$ cat config.mk
export PLATFORM = ihp-sg13g2
export DESIGN_NAME = fm_ctrl_gen
export DESIGN_NICKNAME = d
export VERILOG_FILES = /design/src/rtl/fm_ctrl_gen.sv
export SDC_FILE = /design/constraint.sdc
export NUM_CORES = 1
export LEC_CHECK = 0
export BUFFER_PORTS_ARGS = -buffer_cell sg13g2_buf_2
export CAP_MARGIN = 0
export CELL_PAD_IN_SITES_DETAIL_PLACEMENT = 1
export CELL_PAD_IN_SITES_GLOBAL_PLACEMENT = 2
export CORE_MARGIN = 22
export CORE_UTILIZATION = 35
export CTS_BUF_LIST = sg13g2_buf_2 sg13g2_buf_4 sg13g2_buf_8
export DETAILED_ROUTE_END_ITERATION = 7
export GPL_ROUTABILITY_DRIVEN = 0
export PLACE_DENSITY = 0.84
export SYNTH_ARGS = -nofsm -noshare
export SYNTH_HDL_FRONTEND = slang
export SYNTH_SLANG_ARGS = --single-unit
$ cat constraint.sdc
create_clock -name clk -period 4.1 [get_ports clk]
set_clock_uncertainty 0.05 [all_clocks]
set_input_delay 0.41 -clock clk [delete_from_list [all_inputs] [get_ports clk]]
set_output_delay 0.41 -clock clk [all_outputs]
set_load 0.1 [all_outputs]
$ cat src/rtl/fm_ctrl_gen.sv
// FM control-word generator: scales a modulating sample, offsets the carrier,
// and ramps ctrl linearly to each new target over 2^INTERP_LOG2 clocks.
module fm_ctrl_gen #(
    parameter int DEV_SHIFT   = 8,
    parameter int INTERP_LOG2 = 4
) (
    input  logic        clk,
    input  logic        rst,
    input  logic [31:0] carrier,
    input  logic [15:0] dev,
    input  logic [15:0] mod_in,
    input  logic        mod_valid,
    output logic        mod_ready,
    output logic [31:0] ctrl,
    output logic        underrun
);

    localparam int N = 1 << INTERP_LOG2;
    localparam logic [8:0] LAST = 9'(N - 1);

    typedef enum logic [1:0] {
        IDLE,
        MUL,
        PREP,
        RAMP
    } state_t;

    state_t      state;
    state_t      state_d;
    logic [15:0] mod_r;
    logic [15:0] dev_r;
    logic [31:0] car_r;
    logic [31:0] p_r;
    logic [31:0] t_r;
    logic [31:0] s_r;
    logic [8:0]  cnt;
    logic [8:0]  cnt_d;
    logic [31:0] ctrl_d;
    logic        und_d;
    logic        last;
    logic        accept;
    logic [31:0] prod;
    logic [31:0] tgt;
    logic [31:0] diff;
    logic [31:0] step;

    assign last      = (state == RAMP) && (cnt == LAST);
    assign mod_ready = (state == IDLE) || last;
    assign accept    = mod_valid && mod_ready;

    // Low 32 bits of the widened signed product are exact: |P| < 2^31.
    assign prod = $signed({{16{mod_r[15]}}, mod_r}) * $signed({16'd0, dev_r});
    assign tgt  = car_r + 32'($signed(p_r) >>> DEV_SHIFT);
    assign diff = tgt - ctrl;
    assign step = 32'($signed(diff) >>> INTERP_LOG2);

    always_comb begin
        state_d = state;
        cnt_d   = cnt;
        ctrl_d  = ctrl;
        und_d   = 1'b0;
        unique case (state)
            IDLE: begin
                if (accept) state_d = MUL;
            end
            MUL: begin
                state_d = PREP;
            end
            PREP: begin
                state_d = RAMP;
                cnt_d   = 9'd0;
            end
            RAMP: begin
                if (!last) begin
                    ctrl_d = ctrl + s_r;
                    cnt_d  = cnt + 9'd1;
                end else begin
                    // Land exactly on the target so step truncation never drifts.
                    ctrl_d  = t_r;
                    state_d = accept ? MUL : IDLE;
                    und_d   = !accept;
                end
            end
            default: state_d = IDLE;
        endcase
    end

    always_ff @(posedge clk or negedge rst) begin
        if (!rst) begin
            state <= IDLE;
        end else begin
            state <= state_d;
        end
    end

    always_ff @(posedge clk or negedge rst) begin
        if (!rst) begin
            mod_r    <= '0;
            dev_r    <= '0;
            car_r    <= '0;
            p_r      <= '0;
            t_r      <= '0;
            s_r      <= '0;
            cnt      <= '0;
            ctrl     <= '0;
            underrun <= 1'b0;
        end else begin
            if (accept) begin
                mod_r <= mod_in;
                dev_r <= dev;
                car_r <= carrier;
            end
            if (state == MUL) p_r <= prod;
            if (state == PREP) begin
                t_r <= tgt;
                s_r <= step;
            end
            cnt      <= cnt_d;
            ctrl     <= ctrl_d;
            underrun <= und_d;
        end
    end

endmodule

==> Word-level counts from Yosys, hierarchy flattened <==
Index checks and enable logic that the tools add are counted.
{ "totals": {"regBits": 200, "in_bits": 67, "output_inout_bits": 34, "wordCells": 39} }
{ "op_classes": {"n_addsub": 4, "n_mul": 1, "n_eq_ne": 7, "muxes": 9, "reduce_logical": 8} }
{ "ops": {"columns": ["op", "count"], "rows": [
  ["adder 32 bit", 2],
  ["multiplier 16 x 17 -> 32 bit", 1],
  ["two-way mux 32 bit", 1],
  ["subtractor 32 bit", 1],
  ["case mux 9 bit (2 select lines)", 1],
  ["adder 9 x 1 -> 9 bit (second input constant)", 1],
  ["== test 9 x 4 -> 1 bit (second input constant)", 1],
  ["two-way mux 9 bit", 1],
  ["case mux 2 bit (4 select lines)", 1],
  ["!= test 2 bit (second input constant)", 3],
  ["== test 2 bit (second input constant)", 2],
  ["two-way mux 2 bit", 2],
  ["AND reduction 2 bit", 2],
  ["two-way mux 1 bit", 3],
  ["== test 2 x 1 -> 1 bit (second input constant)", 1],
  ["logical AND 1 bit", 2],
  ["zero test 2 bit", 1],
  ["nonzero test 2 bit", 1],
  ["zero test 1 bit", 1],
  ["logical OR 1 bit", 1]
]} }

==> Logic depth before layout (Yosys ltp) <==
Gate-level depths: netlist of run 1.
{ "depth": {"word_depth": 7, "ltp_mapped": 34, "mapped_depth_nobuf": 27} }

==> Least setup slack after synthesis of run 1 <==
Ideal clock, no wire load.
{ "synth_timing": {"path_kind": "register to register", "from": "reg mod_r[6]", "to": "reg p_r[29]", "setup_ps": 126, "arrival_ps": 3806, "required_time_ps": 3924, "path_slack_ps": 118, "stages_incl_launch_ff": 31, "path_buffers": 3, "synth_period_minus_slack_ps": 3982, "path_cell_list": "dfrbpq_1 > buf_8 > buf_8 > nand2_2 > and2_1 > o21ai_1 > xnor2_1 > xor2_1 > xnor2_1 > xor2_1 > or3_1 > nand3_1 > xnor2_1 > a21oi_2 > a21oi_1 > nor4_2 > a21oi_2 > or3_1 > a21o_1 > a221oi_1 > o21ai_1 > a21o_1 > a221oi_1 > o21ai_1 > a221oi_1 > buf_2 > a21o_1 > nand3_1 > a22oi_1 > xnor2_1 > o21ai_1"} }
{ "synth_via": {"elab_chain_len": 1} }
{ "synth_lines": {"columns": ["item", "line_no", "text"], "rows": [
  ["start: declaration", "30", "logic [15:0] mod_r;"],
  ["start signal: assignment", "109", "mod_r <= mod_in;"],
  ["multiplier 16 x 17 -> 32 bit", "52", "assign prod = $signed({{16{mod_r[15]}}, mod_r}) * $signed({16'd0, dev_r});"],
  ["end signal: assignment", "113", "if (state == MUL) p_r <= prod;"],
  ["end: declaration", "33", "logic [31:0] p_r;"]
]} }
Every way passes these cells.
A chain may end at the register's enable or synchronous reset.

==> Final worst setup path of run 1 <==
{ "layout_timing": {"from": "reg mod_r[6]", "to": "reg p_r[31]"} }
Same word-level chain as after synthesis.

==> results by group, run 1 <==
Run status
  – Status: finished, violations left
  – Failing checks: fanout limit, setup timing

Logic synthesis
  – Yosys reg bits: approximately 190
  – Seq/Total Area, Yosys: 0.230
  – XOR/XNOR share of the synthesized area: 0.208
  – Synth Area per Inst: 12.2 um2
  – Simple-Gate Fraction of Synth Area: 0.261
  – Post-synthesis mux area share: 0.0356
  – Warnings from Yosys: 1
  – Compound-cell area share of the yosys netlist: 0.183
  – Post-Syn Nets: about 3400
  – Syn Inst Count: 3335
  – Distinct cells, synth: 34
  – Main combinational cell family by area after synthesis: simple AND/OR/NAND/NOR gates
  – Synth Cell Area: 0.0408 mm2

Route
  – Metal4 WL: 1.82 mm
  – DRC viols: 0
  – WL final: between 90 and 100 mm
  – DR WL Metal3: 41.2 mm
  – Vias per inst: 5.79
  – Starting DRT DRC Count: 875
  – Remaining antenna violation count: 0
  – Wl on Metal2: around 52 mm
  – Drt first pass iters: 4
  – Total number of vias: 22800
  – Wire per inst: 24.1 um

Setup path
  – Slowest cell on the critical path: dfrbpq_2
  – Max incr delay on CP: 0.23 ns
  – Critical path buffer and inverter count: 5
  – CP Depth: 32
  – Data required time of the critical path: 4.28 ns
  – WP data arrival: 4.61 ns
  – CP startpoint kind: flop
  – Most common cell on crit path: buf_2
  – Critical path class: flop to flop
  – Register-to-Register Path Depth: 32
  – CP Capture Type: flop
  – CP max FO: 7
  – Delay-heaviest family, CP: compound AO/OA/AOI/OAI gates

CTS
  – Root buffer cell: buf_8
  – TritonCTS Buffers: 49
  – Clk sink count: 192
  – Clock Latency Late Sink: 0.35 ns
  – CTS clock-pin slew for the worst setup and hold paths: 0.03 ns
  – Maximum root-to-sink buffer count: 3
  – Hold-fix buffers, CTS: 0
  – H-tree depth: 5
  – TritonCTS clock tree: done

STA
  – Final Cycle Share: 1.08
  – Setup-failing EPs final: 8
  – Fmax: 0.226 GHz
  – Fin. max-slew vios: 0
  – Final worst slack: -0.334 ns
  – Final Hold Viols: 0
  – Max-fanout violation count: 1
  – RSZ-0062 raised after global routing: true
  – Slew Limit Headroom: 0.789
  – Hold WS: between 0.15 and 0.2 ns
  – Worst-Margin Slew: 0.529 ns
  – Tmin final: 4.43 ns

Global routing
  – GRT Util Overall: 0.0817
  – Number of global-route vias before repair: 23500
  – Grt total ovfl: 0
  – Largest net degree at the start of global routing: 17
  – Initial antenna violation count: 0
  – First-pass GRT wire length: 149 mm

Finish
  – Antenna diodes: 0
  – Layout area overhead: 14.2%
  – Util after Layout: 0.401
  – Share of cells above drive strength 1: 0.0821
  – Net count, final: 4016

Die
  – Starting density of the core: 0.352
  – Die area: about 0.15 mm2
  – Die Span Y: 385 um
  – Ports: 101
  – Tap cells: 0
  – Rows: 90
  – Die width: 385 um
  – Area of the core: 0.116 mm2

Placement
  – DP HPWL: approximately 77 mm
  – I/O Buffers: 100

Run
  – Max_cap viols: 0

Hold path
  – WHS Path Cells: 2
  – HP Class: input pin to flop
## placed cells by master, fill, tap and decap left out, drive strengths merged, types with 10 or more instances in the layout
master | synthesis | routed
nand4 | 30 | 30
nand2 | 545 | 545
or3 | 15 | 15
a22oi | 79 | 79
nor2b | 43 | 43
inv | 115 | 115
and3 | 17 | 17
and2 | 94 | 94
nand2b | 73 | 73
buf | 317 | 929
nor2 | 227 | 227
a221oi | 31 | 31
xnor2 | 448 | 448
nand3 | 98 | 98
nand3b | 10 | 10
o21ai | 390 | 390
a21oi | 181 | 181
a21o | 76 | 76
or2 | 80 | 80
xor2 | 138 | 138
nor3 | 35 | 35
dfrbpq | 192 | 192
mux2 | 80 | 80
## final timing paths
path / startpoint / endpoint / slack, ns
max in group asynchronous: rst / t_r[1] / 2.74
setup / recovery: mod_r[6] / p_r[31] / -0.33
hold / removal: mod_valid / underrun / 0.17
min in group asynchronous: rst / mod_r[15] / 0.45
hold reg to reg: t_r[11] / t_r[11] / 0.23
setup reg to reg: mod_r[6] / p_r[31] / -0.33
## metal layers
metal | track usage | share of wire
Metal2 | 0.201 | 0.55
Metal3 | 0.132 | 0.43
Metal4 | 0.00108 | 0.019
Metal5 | 0 | 0.00025
## worst reg2reg max path, delay by kind of cell (launching register included)
kind                   cells  stage delay (ns)
XOR/XNOR                   5             0.78
buffers and inverters      5             0.58
AO/OA/AOI/OAI             12             1.68
multiplexers               1             0.13
AND/OR/NAND/NOR            9             0.87
flip-flops                 1             0.23
## sequential cells by signal, summed over array words and instances (netlist names)
name	count
car_r	32
underrun	1
mod_r	16
state	2
s_r	28
ctrl	32
t_r	32
dev_r	16
p_r	24
cnt	9
## synth_stat cells
cell type / n / area share
nand2_1: 535 / 0.095
xnor2_1: 448 / 0.16
o21ai_1: 390 / 0.087
buf_1: 263 / 0.047
nor2_1: 226 / 0.040
dfrbpq_1: 192 / 0.23
a21oi_1: 178 / 0.040
xor2_1: 138 / 0.049
inv_1: 115 / 0.015
nand3_1: 98 / 0.022
and2_1: 94 / 0.021
mux2_1: 80 / 0.036
or2_1: 80 / 0.018
a22oi_1: 79 / 0.021
a21o_1: 76 / 0.024
nand2b_1: 73 / 0.016
nor2b_1: 43 / 0.0096
nor3_1: 35 / 0.0078
a221oi_1: 31 / 0.011
nand4_1: 30 / 0.0080
buf_2: 22 / 0.0049
buf_4: 18 / 0.0064
and3_1: 17 / 0.0053
or3_1: 15 / 0.0047
buf_8: 13 / 0.0075
nand2_2: 10 / 0.0027
nand3b_1: 10 / 0.0031
and4_1: 7 / 0.0025
nor4_1: 7 / 0.0019
or4_1: 5 / 0.0018
a21oi_2: 3 / 0.0011
nor4_2: 2 / 0.0011
buf_16: 1 / 0.0011
nor2_2: 1 / 0.00027
## metrics by stage
stage          cell area, um2  setup WS [ns]  setup TNS, ns  std cells
6_report                46600         -0.334          -1.59       3947
2_1_floorplan           40800          0.118              0       3335
3_3_place_gp            44100         -0.268          -1.30       3769
4_1_cts                 45800         -0.266          -1.49       3872
5_1_grt                 46600         -0.687          -6.12       3947
3_5_place_dp            44100         -0.460          -3.17       3770
## logic make-up after synthesis
group	count (synthesis)
buf+inv	432
mux	80
simple gates	1288
flops	192
compound gates	757
xor+xnor	586
## cell type report
type,count,area (um2)
Fill cell,8915,69500
Clock buffer,49,1160
Multi-Input combinational cell,2711,28300
Inverter,115,626
Timing Repair Buffer,880,7080
Sequential cell,192,9440
## what timing repair did
| item | in CTS | in global routing |
|---|---|---|
| gates resized for setup | 33 | 79 |
| setup buffers | 54 | 91 |
| pin swaps | 47 | 123 |
| setup endpoints to repair | 13 | 25 |
Power of run 1 is left out: the tool's default activity adds up to more than one toggle a clock period on the data nets, which glitch-free logic cannot reach.
==> run 2: changes to the inputs <==
CORE_UTILIZATION = 32   (was 35)
PLACE_DENSITY = 0.78   (was 0.84)
RECOVER_POWER = 25   (was unset)
==> results by group, run 2 (synthesis gave the netlist of run 1 again) <==
Route
  – Total number of vias: 22600
  – DRC viols: 0
  – Metal4 WL: 1.08 mm
  – Vias per inst: 5.75
  – DR WL Metal3: 42.0 mm
  – WL final: 94.3 mm
  – Wire per inst: between 20 and 25 um
  – Starting DRT DRC Count: 853
  – Drt first pass iters: 7
  – Remaining antenna violation count: 0
  – Wl on Metal2: 51.2 mm

Global routing
  – Number of global-route vias before repair: 23500
  – Largest net degree at the start of global routing: 17
  – First-pass GRT wire length: 147 mm
  – Global Route Metal4 Usage: 0.000420
  – Grt peak-use layer: Metal2
  – GRT Util Overall: 0.0752
  – Metal2 Use GR: 0.181
  – Initial antenna violation count: 0
  – Grt total ovfl: 0
  – GR Util Metal3: 0.125

Die
  – Die width: 401 um
  – Die Span Y: 401 um
  – Starting density of the core: 0.322
  – Tap cells: 0
  – Rows: 94
  – Ports: 101
  – Area of the core: 0.127 mm2
  – Die area: ~0.16 mm2

Setup path
  – WP data arrival: 4.57 ns
  – Most common cell on crit path: a221oi_1
  – CP max FO: 5
  – Slowest cell on the critical path: dfrbpq_2
  – Max incr delay on CP: between 0.2 and 0.25 ns
  – CP startpoint kind: flop
  – Delay-heaviest family, CP: compound AO/OA/AOI/OAI gates
  – Data required time of the critical path: 4.27 ns
  – Critical path class: flop to flop
  – CP Capture Type: flop
  – Critical path buffer and inverter count: 8

CTS
  – Root buffer cell: buf_8
  – H-tree depth: 5
  – Maximum root-to-sink buffer count: 3
  – Clock Latency Late Sink: 0.35 ns
  – TritonCTS Buffers: 49
  – TritonCTS clock tree: done
  – Hold-fix buffers, CTS: 0
  – Clk sink count: 192
  – CTS clock-pin slew for the worst setup and hold paths: 0.04 ns

STA
  – Setup-failing EPs final: 8
  – RSZ-0062 raised after global routing: true
  – Final Cycle Share: 1.07
  – Slew Limit Headroom: 0.845
  – Hold WS: 0.177 ns
  – Final worst slack: -0.306 ns
  – Tmin final: 4.41 ns
  – Fmax: ~0.23 GHz
  – Max-fanout violation count: 1
  – Final Hold Viols: 0
  – Fin. max-slew vios: 0
  – Worst-Margin Slew: 0.389 ns

Run
  – Max_cap viols: 0

Finish
  – Commonest non-fill, non-tap cell in the layout: buf_1
  – Net count, final: 3998
  – Antenna diodes: 0
  – Top Registers: car_r (32), ctrl (32), t_r (32)
  – Layout area overhead: 13.7%
  – FILL cells: 9780
  – Filler-free cell count of the finished design: 3929
  – Commonest non-fill, non-tap cells in the layout: 667 x buf_1, 525 x nand2_1, 448 x xnor2_1
  – Share of cells above drive strength 1: 0.0835
  – Util after Layout: 0.366

Placement
  – I/O Buffers: 100
  – Cells after DPL: approximately 3800
  – DP HPWL: 77.1 mm
  – Setup WS pre-CTS: -0.340 ns

Hold path
  – HP Class: input pin to flop

Run status
  – Failing checks: fanout limit, setup timing
  – Status: finished, violations left
-- run 2: final cells by class --
class / count / area [um2] / area share
inverter: 115 / 628 / 0.0135
timing repair buffer: 862 / 6920 / 0.149
multi-input combinational: 2711 / 28300 / 0.609
sequential: 192 / 9450 / 0.204
clock buffer: 49 / 1160 / 0.0249
-- run 2: final timing paths --
| check | start | endpoint | slack, ns | cells after the start |
|---|---|---|---|---|
| worst min register to register | t_r[19] | t_r[19] | 0.24 | 2 |
| worst min-delay path | mod_valid | underrun | 0.18 | 2 |
| worst max-delay path | mod_r[6] | p_r[29] | -0.31 | 34 |
| max in group asynchronous | rst | dev_r[10] | 2.49 | 5 |
| worst max register to register | mod_r[6] | p_r[29] | -0.31 | 34 |
| min in group asynchronous | rst | car_r[12] | 0.45 | 1 |
-- run 2: what timing repair did --
action                                  in CTS  in global routing
pin swaps                                   66                106
cloned                                       0                  0
hold endpoints to repair                     0                  0
gates resized for setup                     55                 56
setup buffers                               66                 68
endpoints found under the setup margin      11                 21
-- run 2: routing by layer --
layer   vias to the layer above  part of all wire
Metal5                        -                 0
Metal3                      192              0.45
Metal4                        0             0.011
Metal1                    12300                 -
Metal2                    10100              0.54
-- run 2: stage by stage --
| step | cell area, um2 | TNS, ns |
|---|---|---|
| 3_3_place_gp | 43900 | -1.34 |
| 3_5_place_dp | 43900 | -1.64 |
| 4_1_cts | 45800 | -1.28 |
| 2_1_floorplan | 40800 | 0 |
| 6_report | 46400 | -1.39 |
| 5_1_grt | 46400 | -6.17 |
Power of run 2 is left out for the same reason.
==> run 3: changes to the inputs <==
SETUP_SLACK_MARGIN = 0.4   (was unset)
==> results by group, run 3 (synthesis gave the netlist of run 1 again) <==
Die
  – Ports: 101
  – Die width: 401 um
  – Die area: approximately 0.16 mm2
  – Rows: 94
  – Area of the core: between 0.1 and 0.15 mm2
  – Tap cells: 0
  – Starting density of the core: 0.322
  – Die Span Y: 401 um

Finish
  – Final Cell Area: 0.0475 mm2
  – FILL cells: 9764
  – Layout area overhead: 16.3%
  – Top Registers: car_r (32), ctrl (32), t_r (32)
  – Storage element area: 0.00946 mm2
  – Commonest non-fill, non-tap cells in the layout: 744 x buf_1, 529 x nand2_1, 448 x xnor2_1
  – Area of the multi-input gates: 0.0283 mm2
  – Util after Layout: 0.375
  – Antenna diodes: 0
  – Net count, final: 4120
  – Commonest non-fill, non-tap cell in the layout: buf_1
  – Share of cells above drive strength 1: 0.0958

STA
  – Final Cycle Share: 1.17
  – Max-fanout violation count: 1
  – Tmin final: 4.78 ns
  – Fin. max-slew vios: 0
  – Setup-failing EPs final: 17
  – Worst-Margin Slew: 0.366 ns
  – Hold WS: 0.170 ns
  – Fmax: about 0.21 GHz
  – RSZ-0062 raised after global routing: true
  – Final worst slack: -0.681 ns
  – Final Hold Viols: 0
  – Slew Limit Headroom: 0.854

Setup path
  – Worst R2R Setup Slack: -0.68 ns
  – Register-to-Register Path Depth: between 50 and 60
  – Most common cell on crit path: buf_1
  – CP max FO: 5
  – Worst reg2reg path startpoint: mod_r[6]
  – CP startpoint kind: flop
  – Data required time of the critical path: approximately 4.3 ns
  – Max incr delay on CP: 0.20 ns
  – WP data arrival: roughly 5 ns
  – Slowest cell on the critical path: dfrbpq_2
  – Worst r2r dst: p_r[9]
  – Critical path class: flop to flop
  – CP Capture Type: flop

CTS
  – Hold-fix buffers, CTS: 0
  – TritonCTS clock tree: done
  – H-tree depth: 5
  – Clock Latency Late Sink: 0.36 ns
  – CTS clock-pin slew for the worst setup and hold paths: 0.03 ns
  – TritonCTS Buffers: 49
  – Clk sink count: 192
  – Root buffer cell: buf_8
  – Maximum root-to-sink buffer count: 3

Run status
  – Status: finished, violations left
  – Failing checks: fanout limit, setup timing

Global routing
  – Grt total ovfl: 0
  – Initial antenna violation count: 0
  – GRT Util Overall: 0.0777
  – Largest net degree at the start of global routing: 17
  – First-pass GRT wire length: 152 mm
  – Number of global-route vias before repair: 24100

Hold path
  – Hold path start: mod_valid
  – Endpoint, Worst Hold: underrun
  – HP Class: input pin to flop
  – WHS Path Cells: 2

Run
  – Max_cap viols: 0

Route
  – WL final: a little under 100 mm
  – DRC viols: 0
  – Wire per inst: 24.3 um
  – Total number of vias: 23100
  – Drt first pass iters: 5
  – Vias per inst: 5.71
  – Remaining antenna violation count: 0
  – Starting DRT DRC Count: around 790

Placement
  – Placed Area: about 0.044 mm2
  – I/O Buffers: 100
  – DP HPWL: 77.6 mm
-- run 3: changes by cell type in the layout (fill, tap and decap cells not counted), sizes merged --
cell  change
buf     +123
-- run 3: worst max-delay path: cells and delay by family (launching register included) --
family,cells,cell delay (ns)
buffers and inverters,39,2.85
AOI/OAI and AO/OA,3,0.31
DFF,1,0.20
xor gates and xnor gates,6,0.94
and+or+nand+nor,4,0.30
-- run 3: layer usage --
metal   routed length [um]  up-vias  GRT usage
Metal3               42600      200      0.126
Metal1                   -    12500          -
Metal2               54400    10400      0.190
Metal4                1350        2    0.00113
Metal5                   4        -          0
-- run 3: layout make-up --
| type | instances | share of cell area |
|---|---|---|
| clock buffers | 50 | 0.0245 |
| flip-flops and latches | 192 | 0.199 |
| repair buffers | 984 | 0.167 |
| multi-input cells | 2711 | 0.596 |
| inverters | 115 | 0.0132 |
-- run 3: worst max path at each step --
stage	start	endpoint	slack, ns	cells past startpoint
6_report	mod_r[6]	p_r[9]	-0.68	52
5_1_grt	mod_r[6]	p_r[18]	-1.07	47
4_1_cts	mod_r[6]	p_r[29]	-0.24	30
3_5_place_dp	mod_r[3]	p_r[31]	-0.35	31
3_3_place_gp	mod_r[6]	p_r[31]	-0.28	31
2_1_floorplan	mod_r[6]	p_r[29]	0.16	30
-- run 3: through the flow --
stage	setup WS, ns	setup TNS [ns]	instances
after detailed placement	-0.347	-1.74	3762
after global routing	-1.07	-13.63	4052
final	-0.681	-5.73	4052
after floorplan	0.162	0	3335
after global placement	-0.277	-1.15	3762
after CTS	-0.240	-1.50	3989
-- run 3: what timing repair did --
item,CTS,global route
setup buffers,177,63
pin swaps,115,81
hold endpoints to repair,0,0
resized for setup,83,96
endpoints found under the setup margin,22,32
Power of run 3 is left out for the same reason.
